File: src/rtl/mem_bus_pkg.sv
// rtl/mem_bus_pkg.sv - shared widths, state enum and byte-tag encoding for mem_bus_ctrl
package mem_bus_pkg;

    localparam int BYTE_W = 8;
    localparam int WORD_W = 16;

    typedef enum logic [3:0] {
        ST_IDLE,
        ST_ADDR_LO,
        ST_ADDR_HI,
        ST_WR_LO,
        ST_WR_HI,
        ST_RD_LO,
        ST_RD_HI,
        ST_DONE,
        ST_HALTED
    } state_e;

    // One-hot byte tag, bit order {bus_mdr, bus_mar, bus_pc}
    typedef enum logic [2:0] {
        TAG_NONE = 3'b000,
        TAG_PC   = 3'b001,
        TAG_MAR  = 3'b010,
        TAG_MDR  = 3'b100
    } tag_e;

endpackage

File: src/rtl/mem_bus_timeout.sv
// rtl/mem_bus_timeout.sv - per-byte stall counter with expiry flag
module mem_bus_timeout #(
    parameter int TIMEOUT_CYCLES = 1024
) (
    input  logic clk,
    input  logic rst,
    input  logic count_en,
    input  logic clear,
    output logic expired
);

    localparam int CNT_W = $clog2(TIMEOUT_CYCLES);

    logic [CNT_W-1:0] cnt_q, cnt_d;

    // expired is high during the TIMEOUT_CYCLES-th consecutive stalled cycle
    assign expired = (cnt_q == CNT_W'(TIMEOUT_CYCLES - 1));

    always_comb begin
        cnt_d = cnt_q;
        if (clear) begin
            cnt_d = '0;
        end else if (count_en && !expired) begin
            cnt_d = cnt_q + 1'b1;
        end
    end

    always_ff @(posedge clk) begin
        if (rst) begin
            cnt_q <= '0;
        end else begin
            cnt_q <= cnt_d;
        end
    end

endmodule

File: src/rtl/mem_bus_ctrl.sv
// rtl/mem_bus_ctrl.sv - serializes 16-bit CPU requests into tagged Arduino bytes; optional stall timeout via MEM_BUS_TIMEOUT_EN
module mem_bus_ctrl
    import mem_bus_pkg::*;
#(
    parameter int TIMEOUT_CYCLES = 1024
) (
    input  logic              clk,
    input  logic              rst,
    input  logic              cpu_req,
    input  logic              cpu_we,
    input  logic              cpu_fetch,
    input  logic [WORD_W-1:0] cpu_addr,
    input  logic [WORD_W-1:0] cpu_wdata,
    input  logic              cpu_halt,
    output logic              cpu_ack,
    output logic              cpu_err,
    output logic [WORD_W-1:0] cpu_rdata,
    input  logic              ard_receive_ready,
    input  logic              ard_data_ready,
    input  logic [BYTE_W-1:0] in_bus,
    output logic [BYTE_W-1:0] out_bus,
    output logic              bus_pc,
    output logic              bus_mar,
    output logic              bus_mdr,
    output logic              bus_wr,
    output logic              halt
);

    if (TIMEOUT_CYCLES < 2) begin : g_bad_timeout
        $error("TIMEOUT_CYCLES must be at least 2");
    end

    state_e            state_q, state_d;
    logic              we_q, we_d, fetch_q, fetch_d;
    logic              pend_q, pend_d, err_q, err_d;
    logic [WORD_W-1:0] addr_q, addr_d, wdata_q, wdata_d, rdata_q, rdata_d;
    logic [BYTE_W-1:0] rdbuf_q, rdbuf_d;
    logic              byte_state, stall_expired;
    tag_e              tag;

    assign byte_state = state_q inside {ST_ADDR_LO, ST_ADDR_HI, ST_WR_LO, ST_WR_HI, ST_RD_LO, ST_RD_HI};

`ifdef MEM_BUS_TIMEOUT_EN
    logic state_chg;
    assign state_chg = (state_d != state_q);

    mem_bus_timeout #(
        .TIMEOUT_CYCLES(TIMEOUT_CYCLES)
    ) u_timeout (
        .clk      (clk),
        .rst      (rst),
        .count_en (byte_state),
        .clear    (state_chg),
        .expired  (stall_expired)
    );
`else
    assign stall_expired = 1'b0;
`endif

    always_comb begin
        state_d = state_q;
        we_d    = we_q;
        fetch_d = fetch_q;
        addr_d  = addr_q;
        wdata_d = wdata_q;
        rdata_d = rdata_q;
        rdbuf_d = rdbuf_q;
        pend_d  = pend_q;
        err_d   = 1'b0;

        if (state_q != ST_IDLE && cpu_halt) begin
            pend_d = 1'b1;
        end

        case (state_q)
            ST_IDLE: begin
                if (cpu_halt) begin
                    state_d = ST_HALTED;
                end else if (cpu_req) begin
                    we_d    = cpu_we;
                    fetch_d = cpu_fetch;
                    addr_d  = cpu_addr;
                    wdata_d = cpu_wdata;
                    state_d = ST_ADDR_LO;
                end
            end
            ST_ADDR_LO, ST_ADDR_HI, ST_WR_LO, ST_WR_HI: begin
                if (ard_receive_ready) begin
                    case (state_q)
                        ST_ADDR_LO: state_d = ST_ADDR_HI;
                        ST_ADDR_HI: state_d = we_q ? ST_WR_LO : ST_RD_LO;
                        ST_WR_LO:   state_d = ST_WR_HI;
                        default:    state_d = ST_DONE;
                    endcase
                end else if (stall_expired) begin
                    state_d = ST_DONE;
                    err_d   = 1'b1;
                end
            end
            ST_RD_LO, ST_RD_HI: begin
                if (ard_data_ready) begin
                    if (state_q == ST_RD_LO) begin
                        rdbuf_d = in_bus;
                        state_d = ST_RD_HI;
                    end else begin
                        rdata_d = {in_bus, rdbuf_q};
                        state_d = ST_DONE;
                    end
                end else if (stall_expired) begin
                    state_d = ST_DONE;
                    err_d   = 1'b1;
                end
            end
            ST_DONE:   state_d = (pend_q || cpu_halt) ? ST_HALTED : ST_IDLE;
            ST_HALTED: state_d = ST_HALTED;
            default:   state_d = ST_IDLE;
        endcase
    end

    always_ff @(posedge clk) begin
        if (rst) begin
            state_q <= ST_IDLE;
            we_q    <= 1'b0;
            fetch_q <= 1'b0;
            addr_q  <= '0;
            wdata_q <= '0;
            rdata_q <= '0;
            rdbuf_q <= '0;
            pend_q  <= 1'b0;
            err_q   <= 1'b0;
        end else begin
            state_q <= state_d;
            we_q    <= we_d;
            fetch_q <= fetch_d;
            addr_q  <= addr_d;
            wdata_q <= wdata_d;
            rdata_q <= rdata_d;
            rdbuf_q <= rdbuf_d;
            pend_q  <= pend_d;
            err_q   <= err_d;
        end
    end

    // Bus outputs depend only on registered state and captured request fields
    always_comb begin
        tag     = TAG_NONE;
        out_bus = '0;
        case (state_q)
            ST_ADDR_LO: begin tag = fetch_q ? TAG_PC : TAG_MAR; out_bus = addr_q[7:0];   end
            ST_ADDR_HI: begin tag = fetch_q ? TAG_PC : TAG_MAR; out_bus = addr_q[15:8];  end
            ST_WR_LO:   begin tag = TAG_MDR;                    out_bus = wdata_q[7:0];  end
            ST_WR_HI:   begin tag = TAG_MDR;                    out_bus = wdata_q[15:8]; end
            default:    begin tag = TAG_NONE;                   out_bus = '0;            end
        endcase
    end

    assign {bus_mdr, bus_mar, bus_pc} = tag;
    assign bus_wr    = we_q && (state_q inside {ST_ADDR_LO, ST_ADDR_HI, ST_WR_LO, ST_WR_HI});
    assign cpu_ack   = (state_q == ST_DONE);
    assign cpu_err   = err_q;
    assign cpu_rdata = rdata_q;
    assign halt      = (state_q == ST_HALTED);

endmodule

File: config.mk
export PLATFORM = ihp-sg13g2
export DESIGN_NAME = mem_bus_ctrl
export DESIGN_NICKNAME = d
export VERILOG_FILES = /design/src/rtl/mem_bus_pkg.sv /design/src/rtl/mem_bus_timeout.sv /design/src/rtl/mem_bus_ctrl.sv
export SDC_FILE = /design/constraint.sdc
export NUM_CORES = 1
export LEC_CHECK = 0
export ABC_AREA = 1
export BUFFER_PORTS_ARGS = -buffer_cell sg13g2_buf_2
export CAP_MARGIN = 40
export CORE_MARGIN = 22
export CORE_UTILIZATION = 54
export DETAILED_ROUTE_END_ITERATION = 6
export GPL_ROUTABILITY_DRIVEN = 0
export PLACE_DENSITY = 0.79
export SLEW_MARGIN = 25
export SYNTH_ARGS = -nofsm -noshare
export SYNTH_HDL_FRONTEND = slang
export SYNTH_HIERARCHICAL = 1
export SYNTH_SLANG_ARGS = --single-unit
File: constraint.sdc
create_clock -name clk -period 1.2 [get_ports clk]
set_clock_uncertainty 0.2 [all_clocks]
set_input_delay 0.18 -clock clk [delete_from_list [all_inputs] [get_ports clk]]
set_output_delay 0.18 -clock clk [all_outputs]
set_load 0.05 [all_outputs]
# Yosys cells after proc, flatten, opt, wreduce, memory -nomap -nowiden
# Cells that the tools add are included.
# Widths: inputs -> output; s select.
# word_totals
reg_bits	63
inputBits	48
word_cells	47
# classes
eq_ne	11
mux	12
n_bitwise	2
n_reduce_logical	14
# ops
operator	count
$pmux 8 s4	1
$mux 4	5
$pmux 4 s5	1
$eq 4x3->1 const B	4
$reduce_and 3->1	4
$pmux 3 s3	1
$eq 4x2->1 const B	2
$reduce_bool 4->1	2
$pmux 3 s2	1
$reduce_or 2->1	3
$eq 4x1->1 const B	1
$eq 4x4->1 const B	1
$logic_not 4->1	1
$ne 2x2->1 const B	2
$reduce_or 4->1	1
$mux 3	1
$ne 3x3->1 const B	1
$logic_and 1x1->1	2
$mux 2	1
$not 1->1	2
$logic_or 1x1->1	1
$mux 1	1

# Logic depth before layout (Yosys ltp)
# Gate-level depths: netlist (run 1).
# depth
depth_word	4
mapped_depth	9

# Worst setup path before layout (run 1)
# Ideal clock, no wire load.
# synth_timing
kind	register -> register
start	register state_q[1]
end	register state_q[3]
setup_ns	0.124
arrival_ns	1.037
required_ns	0.876
slack_ns	-0.161
path_stages_with_launch	6
period_less_slack_ns	1.361
path_cell_list	dfrbpq_1 > inv_1 > nand2_1 > nor3_1 > nor2_1 > a21oi_1
# synth_lines
element	line_no	rtl
start, declared	mem_bus_ctrl.sv:33	state_e state_q, state_d;
start signal, assigned	mem_bus_ctrl.sv:132	state_q <= state_d;
$eq 4x4->1	-	
via halt	mem_bus_ctrl.sv:26	output logic halt
$pmux 4 s5	mem_bus_ctrl.sv:75	case (state_q)
# The timed path passes the listed nets, and every way through them passes these cells.
# A chain may end at the register's enable or synchronous reset.

# Worst setup path in the final report (run 1)
# layout_timing
start	register state_q[2]
end	output out_bus[5]
# layout_between
elab_chain_len	2
# layout_lines
element	line_no	rtl
$eq 4x3->1, or another cell as far along	mem_bus_ctrl.sv:148	case (state_q)
$pmux 8 s4 (*)	mem_bus_ctrl.sv:148	
end, declared	mem_bus_ctrl.sv:21	output logic [BYTE_W-1:0] out_bus,
# Mark *: on every way between the ends. The rest lies on a longest branch, timed or not.

==> metrics, run 1 <==
fin area approximately 9300 µm²; clock sinks 63; Ports 79; commonest non-fill, non-tap cell in the layout buf_2; Layout area overhead 69.7%; all-layer global routing usage approximately a tenth; CTS tree built; r2r startpoint state_q[1]; Metal3 wire len 6990 µm; Rows 26; Worst R2R End wdata_q[6]; Crit path max-delay family simple AND/OR/NAND/NOR gates; Initial DRC Count 678; Clock Tree Root buf_4; Syn Area/Cell around 15 µm²; critical path fanouts, max 5; fillers 199; initial antenna violation count 0; H-tree Lvls 4; GRT overflow 0; layout net count between 600 and 700; P per Cell Area around 840 nW/µm²; depth of the worst register-to-register path 11; CP Class flip-flop to output port; Slew Limit Headroom 91.4%; slowest CP cell nand3_1; post-synth top area share a little under three fifths; Final period util 140%; total placed cells including tap cells 527; CP arrival roughly 1.3 ns; Metal4 WL roughly 3700 µm; register-to-register path setup slack -0.46 ns; critical path launch point type flip-flop; Final Max Slew Viols 0; WP data required 0.82 ns; Mapped Area 5470 µm²; Chip Height 145 µm; most frequent cells in the layout 79 x buf_2, 64 x inv_1, 63 x tiehi; Fmax approximately 0.60 GHz; RSZ-0062 raised after global routing yes; hold worst-path end fetch_q; worst setup margin -0.478 ns; Synthesis Warnings 3; largest net degree at the start of global routing 17; min Tclk post-route between 1.5 and 2 ns; share of cells above drive strength 1 a little under a third; WL/cell about 33 µm; PortBufs 77; WP depth 7; Leakage 152 nW; Hold WS 0.0369 ns; Post-Layout Cell Count roughly 640; initial core utilization a little under three fifths; violated checks fanout limit, setup timing; slowest stage delay, CP 0.23 ns; Syn Inst Count 360; hold path cells 5; peak supply drop 10.5 mV; Slew @ Worst Pin between 0.2 and 0.25 ns; pins over their fanout limit 1; Via density 6.37; top cells by area, synth dfrbpq_1 56%, a21oi_1 10%, o21ai_1 9.8%; worst-skew pair later-pin latency around 0.33 ns; post-route ant nets 0; post-synthesis sequential element count 63; DRC Markers 0; Setup crit end kind output port; via count a little over 4k; Synth area leader dfrbpq_1; Hold Startpoint cpu_halt; Core Box Area roughly 10000 µm²; outcome finished with violations; post-detail-place hpwl 9080 µm; Finished Core Util between 90% and 100%; max_cap viols 0; final hold vios 0; drt pass-1 iters 5; full die area 20900 µm²; dpl cell area 6960 µm²; critical path buffer and inverter count 3; Min-Delay Path Class input pin to flip-flop; clock-pin slew on the worst setup and hold paths 0.03 ns; synth unique cells 20; vias in the first global route 3418; sequential area share after synthesis between 50% and 60%; wl on Metal2 roughly 10000 µm; DRT Wirelength 21000 µm; maximum clock path buffer count 2; crit path cell chain nor2_2 > buf_1 > nand2b_2 > inv_4 > a22oi_1 > nand3_1 > buf_8; n_diodes 0; Die Wd 145 µm; Final Setup Violations 76; crit path launch state_q[2]; first-pass GRT wire length 23800 µm; overall power 0.00779 W; tap cell count 0; Num CTS Buffers 17
-- how the worst max path moves through the flow --
stage	end	slack, ns
global route	bus_mar	-0.54
finish	out_bus[5]	-0.48
global placement	out_bus[5]	-0.05
floorplan	out_bus[6]	-0.06
detailed placement	out_bus[5]	-0.08
CTS	out_bus[5]	-0.32
-- synthesized netlist by cell type --
library cell	count
a221oi_1	1
buf_1	11
dfrbpq_1	63
nand2_2	2
nand4_1	2
buf_4	3
nand2_1	36
nor2b_1	5
a22oi_1	10
tielo	1
nor2_2	4
nor3_1	2
buf_2	6
tiehi	1
o21ai_1	59
nand3_1	7
inv_1	70
nor2_1	13
nand2b_1	4
a21oi_1	60
-- worst register-to-register path: stages (launching register included) --
cell	delay, ns
dfrbpq_2	0.21
buf_2	0.10
nor2_2	0.08
buf_2	0.10
buf_8	0.07
nand2_2	0.07
nor2_2	0.08
nand2_2	0.16
buf_8	0.15
buf_16	0.08
o21ai_1	0.15
a21oi_1	0.08
-- per-stage QoR --
stage | setup TNS, ns | worst slack (ns)
final | -24.70 | -0.478
after global routing | -27.74 | -0.541
after CTS | -11.11 | -0.322
after detailed placement | -1.12 | -0.0793
after global placement | -0.421 | -0.0524
after floorplan | -0.0969 | -0.0573
-- state kept, by name (all words and copies together), names as in the netlist --
| name | count |
|---|---|
| wdata_q | 16 |
| rdbuf_q | 8 |
| we_q | 1 |
| fetch_q | 1 |
| cpu_rdata | 16 |
| state_q | 4 |
| addr_q | 16 |
| pend_q | 1 |
-- cell type report --
cell class | instances | area [µm²] | area share [%]
flip-flops and latches | 63 | 3090 | 33.3
repair buffers | 210 | 2850 | 30.7
multi-input cells | 205 | 1980 | 21.3
clock buffers | 30 | 486 | 5.24
tie cells | 64 | 464 | 5.00
inverters | 70 | 405 | 4.36
clock inverters | 1 | 5.44 | 0.0586
-- power breakdown --
group          switching, W  internal [W]
clock              0.000719       0.00113
sequential         0.000154       0.00327
combinational       0.00136       0.00116
-- cells by family after synthesis --
logic type / count (synthesis) / synth area share (%)
AOI/OAI and AO/OA: 130 / 22.0
buffers and inverters: 90 / 10.2
DFF: 63 / 56.4
other: 2 / 0.265
and+or+nand+nor: 75 / 11.1
-- routing by layer --
layer / vias to the layer above / GRT usage, % / part of all wire [%]
Metal1: 1706 / - / -
Metal3: 465 / 13.1 / 33
Metal4: 12 / 1.34 / 18
Metal5: - / 0 / 0.39
Metal2: 1912 / 28.9 / 49
-- timing repair --
item                                    in CTS  in global routing
hold buffers                                45                  1
resized for setup                           58                 58
setup buffers                               20                 25
hold endpoints to repair                    54                  1
pin swaps                                   21                 37
endpoints found under the setup margin      49                 76
No activity file was read; power rests on OpenSTA's default activity.
==> inputs of run 2 (changes only) <==
--- a/config.mk
+++ b/config.mk
@@ -18,3 +18,4 @@
 export SYNTH_HDL_FRONTEND = slang
 export SYNTH_HIERARCHICAL = 1
 export SYNTH_SLANG_ARGS = --single-unit
+export TNS_END_PERCENT = 20
==> constraint.sdc (replaced) <==
create_clock -name clk -period 1.2 [get_ports clk]
set_clock_uncertainty 0.2 [all_clocks]
set_input_delay 0.18 -clock clk [delete_from_list [all_inputs] [get_ports clk]]
set_output_delay 0.18 -clock clk [all_outputs]
set_load 0.02 [all_outputs]
==> run 2 against run 1 <==
- the flow still finishes with violations (fanout limit, setup timing)
- largest cell class unchanged
- register-to-register slack better by 0.16 ns
- critical path depth stayed put
- first-iteration DRC count is 66% lower
- fmax is 8.4% higher
- critical path type unchanged
- flip-flop and latch count stayed put
==> metrics, run 2 (synthesis gave the netlist of run 1 again) <==
slowest CP cell dfrbpq_2; Rows 26; Crit path max-delay family buffers and inverters; DRC Markers 0; Slew @ Worst Pin 0.187 ns; n_diodes 0; crit path cell chain buf_1 > nand2_2 > nor2_2 > buf_8 > a22oi_1 > nand2_2 > buf_8; footprint of the multi-input gates ~1900 µm²; share of cells above drive strength 1 27.7%; Metal4 WL 1220 µm; Ports 79; Final Max Slew Viols 0; maximum clock path buffer count 2; slowest stage delay, CP 0.23 ns; PortBufs slightly below 80; clock-pin slew on the worst setup and hold paths 0.03 ns; worst-skew pair later-pin latency about 0.33 ns; min Tclk post-route 1.55 ns; CP arrival around 1.2 ns; Core Box Area 9860 µm²; all-layer global routing usage under 10%; Via density 5.60; initial core utilization a little under three fifths; pins over their fanout limit 1; Metal3 wire len roughly 5800 µm; post-detail-place hpwl 8810 µm; post-route ant nets 0; Initial DRC Count 230; peak supply drop 8.89 mV; DRT Wirelength about 15000 µm; total placed cells including tap cells approximately 530; initial antenna violation count 0; outcome finished with violations; Final Setup Violations 70; critical path buffer and inverter count 3; critical path launch point type flip-flop; H-tree Lvls 4; Clock Tree Root buf_4; wl on Metal2 8200 µm; max_cap viols 0; Die Wd between 100 and 150 µm; Num CTS Buffers 17; pre-CTS setup slack -0.0509 ns; critical path fanouts, max 8; Reg area just over 3000 µm²; violated checks fanout limit, setup timing; Chip Height about 140 µm; Leakage 171 nW; overall power ~0.0068 W; WL/cell around 25 µm; fillers approximately 290; vias in the first global route 3185; Finished Core Util 87.2%; drt pass-1 iters 4; Post-Layout Cell Count a little over 600; largest net degree at the start of global routing 17; setup TNS -13.53 ns; Slew Limit Headroom approximately 93%; full die area ~21000 µm²; first-pass GRT wire length roughly 21000 µm; Final period util 129%; via count about 3.4k; CTS tree built; commonest non-fill, non-tap cell in the layout buf_2; layout net count around 660; Fmax approximately 0.65 GHz; Min-Delay Path Class flip-flop to flip-flop; final hold vios 0; P per Cell Area 787 nW/µm²; WP data required 0.82 ns; GRT overflow 0; tap cell count 0; clock sinks 63; most frequent cells in the layout 89 x buf_2, 66 x inv_1, 63 x tiehi; Setup crit end kind output port; worst setup margin -0.349 ns; RSZ-0062 raised after global routing yes; CP Class flip-flop to output port; Layout area overhead 57.2%
[run 2: area by class of cell]
cell class	count	area share [%]
flip-flops and latches	63	36.0
repair buffers	190	27.4
multi-input cells	205	22.0
tie cells	64	5.40
inverters	70	4.62
clock buffers	17	4.56
clock inverters	1	0.0633
[run 2: final timing paths]
kind	start	endpoint	slack [ns]	cells after the start
max reg2reg	state_q[2]	we_q	-0.30	10
max	state_q[1]	out_bus[3]	-0.35	7
min reg2reg	wdata_q[9]	wdata_q[9]	0.09	2
min	wdata_q[9]	wdata_q[9]	0.09	2
[run 2: repair_timing]
action | 4_1_cts | 5_1_grt
gates resized for setup | 21 | 39
endpoints found under the setup margin | 55 | 74
gates cloned | 0 | 0
setup buffers | 8 | 8
endpoints found under the hold margin | 52 | 0
pin swaps | 5 | 11
hold buffers | 46 | 0
[run 2: per-layer routing]
metal | vias to the layer above | track usage (%) | share of wire (%)
Metal5 | - | 0 | 0.16
Metal1 | 1657 | - | -
Metal3 | 176 | 12.0 | 38
Metal4 | 3 | 0.285 | 8.0
Metal2 | 1580 | 24.4 | 54
[run 2: report_power, final]
part,switching [W],internal [W]
registers,0.000131,0.00327
logic,0.000942,0.000837
clock network,0.000581,0.00100
[run 2: worst register-to-register path, stage delays in order, from the launching register on]
cell      delay [ns]
dfrbpq_2        0.20
nor2_2          0.11
buf_2           0.12
buf_8           0.08
nand2_2         0.05
nor2_2          0.09
nand2_2         0.12
buf_8           0.12
buf_16          0.08
o21ai_1         0.14
a21oi_1         0.08
[run 2: stage by stage]
stage	cell area, µm²	hold slack [ns]
after floorplan	5920	0.0327
after global placement	7030	0.0757
after detailed placement	7030	0.0795
after CTS	8320	0.0323
after global routing	8600	0.101
final	8600	0.0866
==> inputs of run 3 (changes only) <==
==> constraint.sdc (replaced) <==
create_clock -name clk -period 1.49 [get_ports clk]
set_clock_uncertainty 0.2 [all_clocks]
set_input_delay 0.2235 -clock clk [delete_from_list [all_inputs] [get_ports clk]]
set_output_delay 0.2235 -clock clk [all_outputs]
set_load 0.02 [all_outputs]
==> run 3 against run 2 <==
- the flow still finishes with violations (fanout limit, setup timing)
- cell count down 2.5%
- utilization is 3.8 points lower
- worst setup slack better by 0.28 ns
- first-iteration DRC count grew 18%
- cell area is 4.4% lower
- worst hold slack got worse by 0.0011 ns
- power shrank 23%
- largest power group unchanged
==> metrics, run 3 (synthesis gave the netlist of run 1 again) <==
critical path fanouts, max 4; clock-pin slew on the worst setup and hold paths about 0.03 ns; Fmax around 0.64 GHz; all-layer global routing usage under 10%; WP data required roughly 1.1 ns; RSZ-0062 raised after global routing yes; layout net count around 640; most frequent cells in the layout 87 x buf_2, 65 x inv_1, 63 x tiehi; Min-Delay Path Class flip-flop to flip-flop; H-tree Lvls 4; Final period util 105%; Crit path max-delay family simple AND/OR/NAND/NOR gates; worst setup margin -0.0687 ns; GRT overflow 0; Core Box Area 9860 µm²; maximum clock path buffer count 2; min Tclk post-route 1.56 ns; Rows 26; wl on Metal2 ~7400 µm; commonest non-fill, non-tap cell in the layout buf_2; Final Setup Violations 13; largest net degree at the start of global routing 17; crit path cell chain nor2_2 > buf_2 > nand2_2 > inv_2 > nand2_2 > nor2_2 > buf_2; via count ~3.2k; dpl cell area between 6000 and 7000 µm²; Ports 79; Layout area overhead 50.3%; critical path buffer and inverter count 3; post-route ant nets 0; WL/cell 22.3 µm; clock sinks 63; DRC Markers 0; Leakage 182 nW; slowest stage delay, CP 0.20 ns; violated checks fanout limit, setup timing; Setup crit end kind output port; critical path launch point type flip-flop; total placed cells including tap cells 511; post-detail-place hpwl slightly below 9000 µm; tap cell count 0; share of cells above drive strength 1 between 20 and 25%; drt pass-1 iters 4; Final Max Slew Viols 0; Slew Limit Headroom ~92%; DRT Wirelength around 13000 µm; setup TNS -0.500 ns; fillers 326; first-pass GRT wire length between 15000 and 20000 µm; initial core utilization a little under three fifths; peak supply drop between 7 and 8 mV; Initial DRC Count ~270; pre-CTS setup slack 0.166 ns; slowest CP cell dfrbpq_2; Die Wd 145 µm; final hold vios 0; fin area 8220 µm²; max_cap viols 0; Clock Tree Root buf_4; Num CTS Buffers 17; full die area roughly 21000 µm²; Chip Height 145 µm; Via density ~5.4; worst-skew pair later-pin latency ~0.33 ns; PortBufs just under 80; CTS tree built; n_diodes 0; vias in the first global route about 3.1k; overall power 0.00522 W; Post-Layout Cell Count 595; Slew @ Worst Pin between 0.15 and 0.2 ns; CP arrival 1.14 ns; outcome finished with violations; P per Cell Area between 600 and 700 nW/µm²; Metal4 WL 929 µm; pins over their fanout limit 1; Metal3 wire len 4950 µm; CP Class flip-flop to output port; initial antenna violation count 0
## run 3: cell type report
cell class                      count  area, µm²  share of cell area, %
Sequential cell                    63       3090                   37.6
Timing Repair Buffer              175       1980                   24.1
Multi-Input combinational cell    205       1880                   22.9
Tie cell                           64        464                   5.65
Inverter                           70        403                   4.90
Clock buffer                       17        392                   4.77
Clock inverter                      1       5.44                 0.0662
## run 3: repair_timing
action | 4_1_cts | 5_1_grt
endpoints found under the hold margin | 52 | 0
resized for setup | 29 | 18
setup buffers | 13 | 7
cloned | 0 | 0
hold buffers | 47 | 0
pin swaps | 10 | 15
setup endpoints to repair | 11 | 43
## run 3: routing by layer
| metal | vias to the layer above | GRT usage [%] | share of wire, % |
|---|---|---|---|
| Metal1 | 1626 | - | - |
| Metal2 | 1444 | 23.4 | 56 |
| Metal3 | 145 | 11.5 | 37 |
| Metal4 | 0 | 0.241 | 7.0 |
| Metal5 | - | 0 | 0 |
## run 3: worst paths after layout
kind,slack (ns),to,from,cells past startpoint
max,-0.07,bus_pc,state_q[3],7
min reg2reg,0.09,cpu_rdata[10],cpu_rdata[10],2
min,0.09,cpu_rdata[10],cpu_rdata[10],2
max reg2reg,-0.02,wdata_q[15],state_q[1],10
## run 3: per-stage QoR
| step | utilization [%] | hold slack, ns |
|---|---|---|
| 2_1_floorplan | - | 0.0661 |
| 3_3_place_gp | 68.3 | 0.0775 |
| 3_5_place_dp | 68.3 | 0.0780 |
| 4_1_cts | 82.1 | 0.0797 |
| 5_1_grt | 83.3 | 0.0988 |
| 6_report | 83.3 | 0.0855 |
## run 3: worst register-to-register path, stage delays in order, from the launching register on
cell      delay [ns]
dfrbpq_2        0.22
buf_8           0.09
nor2_2          0.06
buf_1           0.11
nand2_2         0.09
nor2_2          0.10
nand2_2         0.08
buf_4           0.11
buf_2           0.10
o21ai_1         0.15
a21oi_1         0.08
## run 3: power breakdown
group | switching (W) | internal (W) | total [W]
clock | 0.000463 | 0.000809 | 0.00127
sequential | 0.000107 | 0.00263 | 0.00274
combinational | 0.000683 | 0.000528 | 0.00121
